## src/rtl/adc_sar_logic.sv

```systemverilog
// SAR ADC controller: sample phase, binary-search bit trials on the capacitive DAC,
// and a registered result word with a one-cycle finish pulse.
module adc_sar_logic #(
    parameter int RESOLUTION   = 12,
    parameter int SAMPLE_CNT_W = 4
) (
    input  logic                    clk_dig_in,
    input  logic                    rst_in,
    input  logic                    en_in,
    input  logic                    comp_result_in,
    input  logic [SAMPLE_CNT_W-1:0] sample_cycles_in,
    output logic                    sample_p_out,
    output logic                    sample_n_out,
    output logic                    nsample_p_out,
    output logic                    nsample_n_out,
    output logic [RESOLUTION-1:0]   dac_p_out,
    output logic [RESOLUTION-1:0]   dac_n_out,
    output logic [RESOLUTION-1:0]   result_out,
    output logic                    conv_finished_out,
    output logic                    busy_out
);

    localparam int IDX_W = $clog2(RESOLUTION);
    localparam logic [RESOLUTION-1:0] MSB_CODE = {1'b1, {(RESOLUTION-1){1'b0}}};

    typedef enum logic [1:0] {
        IDLE,
        SAMPLE,
        CONV,
        DONE
    } state_t;

    state_t                  state;
    logic [SAMPLE_CNT_W-1:0] sample_cnt;
    logic [IDX_W-1:0]        bit_idx;
    logic [RESOLUTION-1:0]   code;
    logic [RESOLUTION-1:0]   resolved;
    logic [RESOLUTION-1:0]   next_trial;

    // NOTE: every always_comb output is given a full default first so no latch is inferred.
    always_comb begin
        resolved           = code;
        resolved[bit_idx]  = comp_result_in;
        next_trial         = resolved;
        if (bit_idx != '0) begin
            next_trial[bit_idx - 1'b1] = 1'b1;
        end
    end

    always_ff @(posedge clk_dig_in or posedge rst_in) begin
        if (rst_in) begin
            state             <= IDLE;
            sample_cnt        <= '0;
            bit_idx           <= '0;
            code              <= '0;
            sample_p_out      <= 1'b1;
            sample_n_out      <= 1'b1;
            nsample_p_out     <= 1'b0;
            nsample_n_out     <= 1'b0;
            dac_p_out         <= '0;
            dac_n_out         <= '0;
            result_out        <= '0;
            conv_finished_out <= 1'b0;
            busy_out          <= 1'b0;
        end else begin
            conv_finished_out <= 1'b0;
            case (state)
                IDLE: begin
                    if (en_in) begin
                        state      <= SAMPLE;
                        busy_out   <= 1'b1;
                        sample_cnt <= sample_cycles_in;
                    end
                end

                SAMPLE: begin
                    if (!en_in) begin
                        state    <= IDLE;
                        busy_out <= 1'b0;
                    end else if (sample_cnt != '0) begin
                        sample_cnt <= sample_cnt - 1'b1;
                    end else begin
                        state         <= CONV;
                        sample_p_out  <= 1'b0;
                        sample_n_out  <= 1'b0;
                        nsample_p_out <= 1'b1;
                        nsample_n_out <= 1'b1;
                        code          <= MSB_CODE;
                        dac_p_out     <= MSB_CODE;
                        dac_n_out     <= ~MSB_CODE;
                        bit_idx       <= IDX_W'(RESOLUTION - 1);
                    end
                end

                CONV: begin
                    // Abort wins even on the final trial edge: no result, no pulse.
                    if (!en_in) begin
                        state         <= IDLE;
                        busy_out      <= 1'b0;
                        sample_p_out  <= 1'b1;
                        sample_n_out  <= 1'b1;
                        nsample_p_out <= 1'b0;
                        nsample_n_out <= 1'b0;
                        dac_p_out     <= '0;
                        dac_n_out     <= '0;
                    end else begin
                        code      <= next_trial;
                        dac_p_out <= next_trial;
                        dac_n_out <= ~next_trial;
                        if (bit_idx == '0) begin
                            state             <= DONE;
                            result_out        <= resolved;
                            conv_finished_out <= 1'b1;
                        end else begin
                            bit_idx <= bit_idx - 1'b1;
                        end
                    end
                end

                DONE: begin
                    sample_p_out  <= 1'b1;
                    sample_n_out  <= 1'b1;
                    nsample_p_out <= 1'b0;
                    nsample_n_out <= 1'b0;
                    dac_p_out     <= '0;
                    dac_n_out     <= '0;
                    if (en_in) begin
                        state      <= SAMPLE;
                        sample_cnt <= sample_cycles_in;
                    end else begin
                        state    <= IDLE;
                        busy_out <= 1'b0;
                    end
                end

                default: begin
                    state    <= IDLE;
                    busy_out <= 1'b0;
                end
            endcase
        end
    end

endmodule

```

## config.mk

```make
export PLATFORM = asap7
export DESIGN_NAME = adc_sar_logic
export DESIGN_NICKNAME = d
export VERILOG_FILES = /design/src/rtl/adc_sar_logic.sv
export SDC_FILE = /design/constraint.sdc
export NUM_CORES = 1
export LEC_CHECK = 0
export BUFFER_PORTS_ARGS = -buffer_cell BUFx2_ASAP7_75t_R
export CORE_MARGIN = 1
export CORE_UTILIZATION = 41
export CORNER = WC
export DETAILED_ROUTE_END_ITERATION = 10
export SKIP_CTS_REPAIR_TIMING = 1
export SYNTH_ARGS = -nofsm -noshare
export SYNTH_HDL_FRONTEND = slang
export SYNTH_SLANG_ARGS = --single-unit
```

## constraint.sdc

```tcl
# times in ps, capacitances in fF
create_clock -name clk_dig_in -period 660 [get_ports clk_dig_in]
set_clock_uncertainty 5 [all_clocks]
set_input_delay 99 -clock clk_dig_in [delete_from_list [all_inputs] [get_ports clk_dig_in]]
set_output_delay 99 -clock clk_dig_in [all_outputs]
set_load 3 [all_outputs]
```

==> flow_metrics.py, run 1 <==
metrics = {
    "status": {
        "outcome": "complete, no violations",
    },
    "synth": {
        "synth_area_leaders": "DFFASRHQNx1 49%, AO21x1 5.7%, OAI21x1 4.9%",
        "syn_area_per_cell_sq_um": 0.144,
        "synth_area_sq_um": 47.7,
        "yosysSeqAreaShare_pct": 49.3,
        "synth_cells": 331,
        "yosys.area.top_type": "DFFASRHQNx1",
        "yosysTopAreaCellShare_pct": 49.3,
        "ys_warn_count": 1,
        "ys_ff_latch": 62,
        "synth_cell_types": 34,
    },
    "global_routing": {
        "grt_first_pass_wirelength_mm": 1.57,
        "grt_usage_pct": 7.53,
        "grt_pass1_vias": 3091,
        "grt_overflow_total": 0,
        "grt_max_degree": 38,
    },
    "timing": {
        "finalSetupViolCount": 0,
        "rsz0062_at_grt": "false",
        "setup_tns_ps": 0,
        "slew_headroom_pct": 26.8,
        "max_freq_ghz": 1.94,
        "hold_viol_final": 0,
        "post-route-period-util_pct": 78.2,
        "layout_min_cycle_time_ps": 516,
        "worst_pin_slew_ps": 234,
        "slew_violations": 0,
    },
    "clock_tree": {
        "cts_root_buffer": "BUFx4",
        "path_clk_slew_ps": 32,
        "clock_sinks": 62,
        "cts_buffer_depth": 2,
        "worstSkewPairLatency_ps": 89,
        "h-tree-depth": 3,
        "cts_made_buffers": 9,
        "cts_tree": "built",
    },
    "worst_hold_path": {
        "hold_start": "sample_cycles_in[3]",
        "hold_path_class": "in -> reg",
        "worstHoldPathCells": 2,
        "min_to": "sample_cnt[3]",
    },
    "setup_path": {
        "path_class": "reg -> reg",
        "r2r_setup_slack_ps": 144,
        "path_max_fanout": 18,
        "reg2reg_to": "result_out[7]",
        "worstSetupEndpointType": "flip-flop",
        "r2r-start": "bit_idx[2]",
        "r2r_cells": 6,
        "cp.required_ps": 713,
        "crit_arrival_ps": 569,
        "startpoint_type": "flip-flop",
    },
    "die": {
        "rows": 39,
        "dieHeight_microns": 12.8,
        "coreArea_sq_um": 113,
        "die_area_sq_um": 163,
        "dieWidth_microns": 12.8,
        "pin_count": 50,
        "start_util_pct": 42.1,
    },
    "pwr": {
        "powerDensity_mw_per_mm2": 6360,
        "leakage_nw": 571,
        "ir_drop_mv": 2.24,
    },
    "drt": {
        "routedWlPerCell_microns": 1.86,
        "antenna_left": 0,
        "route.detailed.drc": 0,
        "drt-total-wl_microns": 953,
        "drtIter0Drc": 87,
        "vias_per_cell": 6.54,
        "num_vias": 3344,
        "drt_pre_antenna_iters": 3,
    },
    "placed_design": {
        "portBuffers": 49,
        "gp_congestion": 0.568,
        "dp_hpwl_microns": 673,
        "place_area_sq_um": 54.3,
        "dp_cells": 496,
    },
    "final_layout": {
        "diodes": 0,
        "final_util_pct": 49.7,
        "finalInstanceArea_sq_um": 56.2,
        "syn_to_final_growth_pct": 18.0,
        "drive_gt1_share_pct": 28.2,
        "final_cells": 511,
        "fillers": 610,
        "layout.nets": 437,
    },
    "job": {
        "max_cap_viol_count": 0,
    },
}
==> cells in the mapped netlist, drive strengths merged <==
cell type,number
BUF,30
AO31,1
OR2,7
OA22,2
OR5,1
AO221,1
AOI21,10
AND5,7
NOR2,5
INV,55
NAND2,15
AO22,4
OR4,2
AOI22,3
OAI22,6
OA21,20
OR3,9
AND2,7
AND3,12
OA211,8
NAND3,2
TIEHI,1
AO32,7
OAI21,20
AO21,31
DFFASRHQN,62
AND4,3
==> cells in the final DEF (no fill, tap or decap) <==
master       netlist  final
BUFx2             22     55
OR3x1              9      9
BUFx3              5      1
OR4x1              2      2
OA21x2            20     20
NAND2x1           13     13
INVx2              1      1
AND3x2             1      1
OAI22x1            6      6
INVx1             53     52
OA22x2             2      2
NOR2x1             5      5
AO22x1             4      4
AO32x1             7      7
OA211x2            8      8
AOI21x1           10     10
AO21x1            31     31
INVx4              0      1
NAND2x2            2      2
NAND3x1            2      2
OR5x1              1      1
AO31x2             1      1
AND2x2             7      7
BUFx10             0      3
BUFx8              0      2
AND4x1             3      3
OAI21x1           20     20
AND5x1             7      7
AOI22x1            3      3
AND3x1            11     11
OR2x2              7      7
DFFASRHQNx1       62     62
INVx3              1      2
AO221x1            1      1
BUFx4              0      9
TIEHIx1            1     62
==> layer usage <==
metal | GRT usage, % | wire [microns] | vias up
M7 | 0 | 0 | -
M6 | 0 | 0 | 0
M5 | 2.36 | 22 | 0
M4 | 2.96 | 98 | 28
M3 | 13.3 | 432 | 184
M2 | 18.9 | 400 | 1879
M1 | - | - | 1253
==> sequential cells by signal (all words and copies together) (netlist names) <==
signal,flops
conv_finished_out,1
dac_n_out,12
code,12
sample_n_out,1
dac_p_out,12
bit_idx,4
nsample_n_out,1
result_out,12
busy_out,1
state,2
sample_cnt,4
==> worst max-delay path, stage by stage, from the launching register on <==
cell,delay [ps]
DFFASRHQNx1,170
AND2x2,66
AND3x2,43
NAND2x2,43
INVx2,57
OA211x2,79
AOI21x1,19
==> per-stage QoR <==
stage,setup slack [ps],hold slack [ps],power [W]
after detailed placement,149,77.0,0.000287
after CTS,143,33.2,0.000360
after global routing,126,28.8,0.000372
after global placement,155,76.9,0.000286
final,144,36.1,0.000358
after floorplan,176,73.7,0.000257
==> how the worst max path moves through the flow <==
stage	start	end	depth (start not counted)
finish	bit_idx[2]	result_out[7]	6
global route	bit_idx[2]	result_out[7]	6
CTS	bit_idx[2]	result_out[5]	6
detailed placement	bit_idx[2]	result_out[5]	6
global placement	bit_idx[2]	result_out[5]	6
floorplan	rst_in	sample_n_out	1
==> power breakdown <==
| part | internal [W] | leakage, nW | switching [W] |
|---|---|---|---|
| combinational | 0.0000634 | 395 | 0.0000741 |
| clock | 0.0000425 | 35.6 | 0.0000302 |
| sequential | 0.000121 | 141 | 0.0000258 |
| total | 0.000227 | 571 | 0.000130 |
==> kinds of logic (layout without fill, tap and decap cells) <==
logic type | after synthesis | in the layout | synth area share [%]
AO/OA/AOI/OAI | 113 | 113 | 26.2
flip-flops | 62 | 62 | 49.3
other | 1 | 62 | 0.0918
AND/OR/NAND/NOR | 70 | 70 | 14.1
buffers and inverters | 85 | 126 | 10.3
==> cell type report <==
cell class / instances / area, sq um / area share [%]
clock inverter: 1 / 0.0875 / 0.156
tie: 62 / 2.71 / 4.82
tap: 78 / 2.27 / 4.04
inverter: 55 / 2.48 / 4.41
clock buffer: 14 / 1.88 / 3.34
multi-input combinational: 183 / 19.2 / 34.2
timing repair buffer: 56 / 4.10 / 7.28
sequential: 62 / 23.5 / 41.8
(Power assumes the default switching activity.)
==> run 2: changes to the inputs <==
Clock period 660 ps to 460 ps, I/O delays scaled along.
==> run 2 against run 1 <==
  * Sequential cell count unchanged
  * First-iteration DRC count up 31%
  * Worst setup slack worse by 110 ps
  * Via count up 2.1%
  * Cell count up 2.0%
  * Clock power up 29%
  * Combinational power up 47%
  * Register-to-register slack worse by 110 ps
  * Non-clock buffer count up 11
  * Critical path type unchanged
  * Largest power group unchanged
==> flow_metrics.py, run 2 (synthesis results as in run 1) <==
metrics = {
    "final_layout": {
        "layout_common_cells": "63 x BUFx2, 62 x DFFASRHQNx1, 62 x TIEHIx1",
        "fillers": 603,
        "drive_gt1_share_pct": 29.8,
        "diodes": 0,
        "layout.nets": 448,
        "final_common_cell": "BUFx2",
        "syn_to_final_growth_pct": 19.5,
    },
    "status": {
        "outcome": "complete, no violations",
    },
    "setup_path": {
        "startpoint_type": "flip-flop",
        "path_max_fanout": 15,
        "crit_arrival_ps": 482,
        "path_class": "reg -> reg",
        "worstSetupEndpointType": "flip-flop",
        "cp.required_ps": 512,
    },
    "clock_tree": {
        "cts_root_buffer": "BUFx4",
        "cts_buffer_depth": 2,
        "worstSkewPairLatency_ps": 88,
        "cts_tree": "built",
        "path_clk_slew_ps": 29,
        "clock_sinks": 62,
        "cts_made_buffers": 9,
        "h-tree-depth": 3,
    },
    "timing": {
        "holdWs_ps": 8.35,
        "max_freq_ghz": 2.32,
        "slew_headroom_pct": 57.9,
        "layout_min_cycle_time_ps": 430,
        "post-route-period-util_pct": 93.5,
        "hold_viol_final": 0,
        "rsz0062_at_grt": "false",
        "worst_pin_slew_ps": 135,
        "slew_violations": 0,
        "setup_ws_ps": 29.7,
        "setup_tns_ps": 0,
        "finalSetupViolCount": 0,
    },
    "drt": {
        "drt_pre_antenna_iters": 4,
        "drtIter0Drc": 114,
        "antenna_left": 0,
        "route.detailed.drc": 0,
        "num_vias": 3414,
        "routedWlPerCell_microns": 1.82,
        "vias_per_cell": 6.55,
        "drt-total-wl_microns": 946,
    },
    "pwr": {
        "powerDensity_mw_per_mm2": 8860,
        "leakage_nw": 589,
        "ir_drop_mv": 3.13,
    },
    "global_routing": {
        "grt_max_degree": 28,
        "grt_first_pass_wirelength_mm": 1.52,
        "grt_pass1_vias": 3034,
        "grt_overflow_total": 0,
        "grt_usage_pct": 7.28,
    },
    "placed_design": {
        "dp_hpwl_microns": 703,
        "portBuffers": 49,
        "gp_congestion": 0.593,
        "pre_cts_ws_ps": 29.6,
    },
    "die": {
        "dieWidth_microns": 12.8,
        "rows": 39,
        "pin_count": 50,
        "coreArea_sq_um": 113,
        "dieHeight_microns": 12.8,
        "start_util_pct": 42.1,
        "die_area_sq_um": 163,
    },
    "job": {
        "max_cap_viol_count": 0,
    },
    "worst_hold_path": {
        "hold_path_class": "in -> reg",
    },
}
-- run 2: layout make-up --
type / instances / area (sq um) / area share (%)
Multi-Input combinational cell: 183 / 19.2 / 33.7
Timing Repair Buffer: 67 / 5.04 / 8.86
Clock buffer: 14 / 1.72 / 3.02
Inverter: 55 / 2.48 / 4.35
Tie cell: 62 / 2.71 / 4.76
Sequential cell: 62 / 23.5 / 41.3
Tap cell: 78 / 2.27 / 3.99
-- run 2: worst paths after layout --
check,cells past startpoint,from,to,slack [ps]
max,5,bit_idx[0],result_out[5],30
min,2,sample_cycles_in[3],sample_cnt[3],8
max reg2reg,5,bit_idx[0],result_out[5],30
min reg2reg,1,dac_p_out[6],dac_p_out[6],77
max in group asynchronous,4,rst_in,code[9],291
min in group asynchronous,3,rst_in,result_out[1],27
-- run 2: power breakdown --
part | switching (W) | internal, W | total, W
clock network | 0.0000402 | 0.0000532 | 0.0000935
registers | 0.0000338 | 0.000174 | 0.000208
logic | 0.000109 | 0.0000935 | 0.000203
-- run 2: critical path, cell delays in order (launching register included) --
cell	delay, ps
DFFASRHQNx1	139
AND3x2	62
NAND2x2	43
INVx2	52
OA211x2	77
AOI21x1	20
-- run 2: metrics by stage --
step	instance area, sq um	instances	utilization, %	total power (W)
after floorplan	50.3	392	-	0.000369
after global placement	55.2	506	48.7	0.000413
after detailed placement	55.2	506	48.7	0.000414
after CTS	56.9	520	50.3	0.000508
after global routing	56.9	521	50.3	0.000525
final	56.9	521	50.3	0.000504
-- run 2: layer usage --
| metal | GRT usage, % | up-vias | wire (microns) |
|---|---|---|---|
| M7 | 0 | - | 0 |
| M6 | 0 | 0 | 0 |
| M5 | 2.46 | 0 | 22 |
| M4 | 2.50 | 31 | 97 |
| M3 | 12.5 | 208 | 412 |
| M2 | 18.8 | 1901 | 414 |
| M1 | - | 1274 | - |
==> run 3: changes to the inputs <==
Settings changed: BUFFER_PORTS_ARGS -buffer_cell BUFx2_ASAP7_75t_R to -buffer_cell BUFx4_ASAP7_75t_R.
==> run 3 against run 2 <==
  * Critical path depth increased by 1
  * Global-route usage increased by 0.17 points
  * First-iteration DRC count decreased by 34%
  * Routed wire length increased by 1.6%
  * Worst setup slack improved by 3.7 ps
  * Power increased by 6.1%
  * Highest routed layer unchanged
  * Via count decreased by 0.18%
  * Register-to-register slack improved by 4 ps
  * Combinational power increased by 9%
  * Sequential power about the same
  * Non-clock buffer count decreased by 2
  * Core utilization increased by 1.4 points
  * Critical path type unchanged
==> flow_metrics.py, run 3 (synthesis results as in run 1) <==
metrics = {
    "setup_path": {
        "path_cells": "BUFx2 -> AND2x2 -> AND3x1 -> AO22x1 -> AO21x1 -> OA21x2",
        "startpoint_type": "flip-flop",
        "r2r_cells": 6,
        "slowest_stage": "DFFASRHQNx1",
        "r2r-start": "bit_idx[1]",
        "crit_buf_inv": 1,
        "crit_arrival_ps": 481,
        "cp.required_ps": 515,
        "cp.depth": 6,
        "r2r_setup_slack_ps": 33,
        "max_stage_delay_ps": 95,
        "path_delay_family": "simple AND/OR/NAND/NOR gates",
        "crit_end": "dac_n_out[4]",
        "path_class": "reg -> reg",
        "startpoint": "bit_idx[1]",
        "worstSetupEndpointType": "flip-flop",
        "reg2reg_to": "dac_n_out[4]",
        "path_max_fanout": 15,
    },
    "clock_tree": {
        "cts_tree": "built",
        "cts_made_buffers": 9,
        "cts_root_buffer": "BUFx4",
        "h-tree-depth": 3,
        "cts_buffer_depth": 2,
        "path_clk_slew_ps": 31,
        "clock_sinks": 62,
        "worstSkewPairLatency_ps": 89,
    },
    "timing": {
        "worst_pin_slew_ps": 151,
        "slew_headroom_pct": 52.9,
        "rsz0062_at_grt": "false",
        "hold_viol_final": 0,
        "slew_violations": 0,
        "post-route-period-util_pct": 92.7,
        "layout_min_cycle_time_ps": 427,
        "setup_tns_ps": 0,
        "finalSetupViolCount": 0,
        "max_freq_ghz": 2.34,
    },
    "pwr": {
        "leakage_nw": 649,
        "powerDensity_mw_per_mm2": 9140,
        "ir_drop_mv": 3.55,
    },
    "final_layout": {
        "drive_gt1_share_pct": 29.8,
        "finalInstanceArea_sq_um": 58.5,
        "syn_to_final_growth_pct": 22.8,
        "final_util_pct": 51.7,
        "diodes": 0,
        "layout.nets": 446,
        "layout_common_cells": "62 x DFFASRHQNx1, 62 x TIEHIx1, 58 x BUFx4",
        "final_cells": 521,
    },
    "global_routing": {
        "grt_first_pass_wirelength_mm": 1.57,
        "grt_pass1_vias": 3109,
        "grt_usage_pct": 7.46,
        "grt_max_degree": 32,
        "grt_overflow_total": 0,
    },
    "placed_design": {
        "portBuffers": 49,
        "place_area_sq_um": 56.5,
        "dp_cells": 505,
        "dp_hpwl_microns": 703,
        "gp_congestion": 0.585,
    },
    "drt": {
        "drtIter0Drc": 75,
        "route.detailed.drc": 0,
        "num_vias": 3408,
        "routedWlPerCell_microns": 1.84,
        "drt-total-wl_microns": 961,
        "wl_m4_microns": 109,
        "antenna_left": 0,
        "m2_length_microns": 411,
        "vias_per_cell": 6.54,
        "m3_length_microns": 414,
        "drt_pre_antenna_iters": 3,
    },
    "die": {
        "coreArea_sq_um": 113,
        "rows": 39,
        "start_util_pct": 42.1,
        "dieWidth_microns": 12.8,
        "dieHeight_microns": 12.8,
        "die_area_sq_um": 163,
        "pin_count": 50,
    },
    "status": {
        "outcome": "complete, no violations",
    },
    "worst_hold_path": {
        "hold_path_class": "in -> async",
    },
    "job": {
        "max_cap_viol_count": 0,
    },
}
## run 3: changes by cell type in the layout (fill, tap and decap cells not counted)
| cell | before | now |
|---|---|---|
| BUFx2 | 63 | 12 |
| BUFx4 | 9 | 58 |
| BUFx10 | 1 | 3 |
| BUFx8 | 3 | 2 |
| INVx3 | 2 | 3 |
## run 3: routing by layer
metal | part of all wire [%] | GRT usage, % | vias to the layer above
M1 | - | - | 1272
M2 | 43 | 18.9 | 1894
M3 | 43 | 12.9 | 213
M4 | 11 | 2.60 | 29
M5 | 2.6 | 2.76 | 0
M6 | 0 | 0 | 0
M7 | 0 | 0 | -
## run 3: worst min-delay path by stage
stage                        startpoint  cells past startpoint            end  slack (ps)
global route        sample_cycles_in[3]                      2  sample_cnt[3]          12
detailed placement         dac_p_out[6]                      1   dac_p_out[6]          78
finish                           rst_in                      2  result_out[1]          14
global placement           dac_p_out[0]                      1   dac_p_out[0]          77
floorplan           sample_cycles_in[0]                      2  sample_cnt[0]          73
CTS                 sample_cycles_in[3]                      2  sample_cnt[3]          15
## run 3: power breakdown
part / total [W] / switching (W) / leakage [nW] / internal, W
combinational: 0.000221 / 0.000109 / 472 / 0.000112
sequential: 0.000207 / 0.0000338 / 141 / 0.000174
clock: 0.000106 / 0.0000437 / 36.2 / 0.0000624
total: 0.000535 / 0.000187 / 649 / 0.000348
## run 3: area by class of cell
cell class	count	area, sq um
Fill cell	632	54.6
Tie cell	62	2.71
Multi-Input combinational cell	183	19.2
Clock inverter	1	0.0729
Timing Repair Buffer	65	6.33
Inverter	55	2.48
Sequential cell	62	23.5
Clock buffer	15	1.95
Tap cell	78	2.27
## run 3: per-stage QoR
step	setup WS, ps	hold WS (ps)	total power (W)
finish	33.5	14.3	0.000535
global route	22.8	12.0	0.000556
CTS	36.0	15.2	0.000539
detailed placement	34.2	77.7	0.000433
global placement	44.7	76.8	0.000432
floorplan	6.11	73.5	0.000369
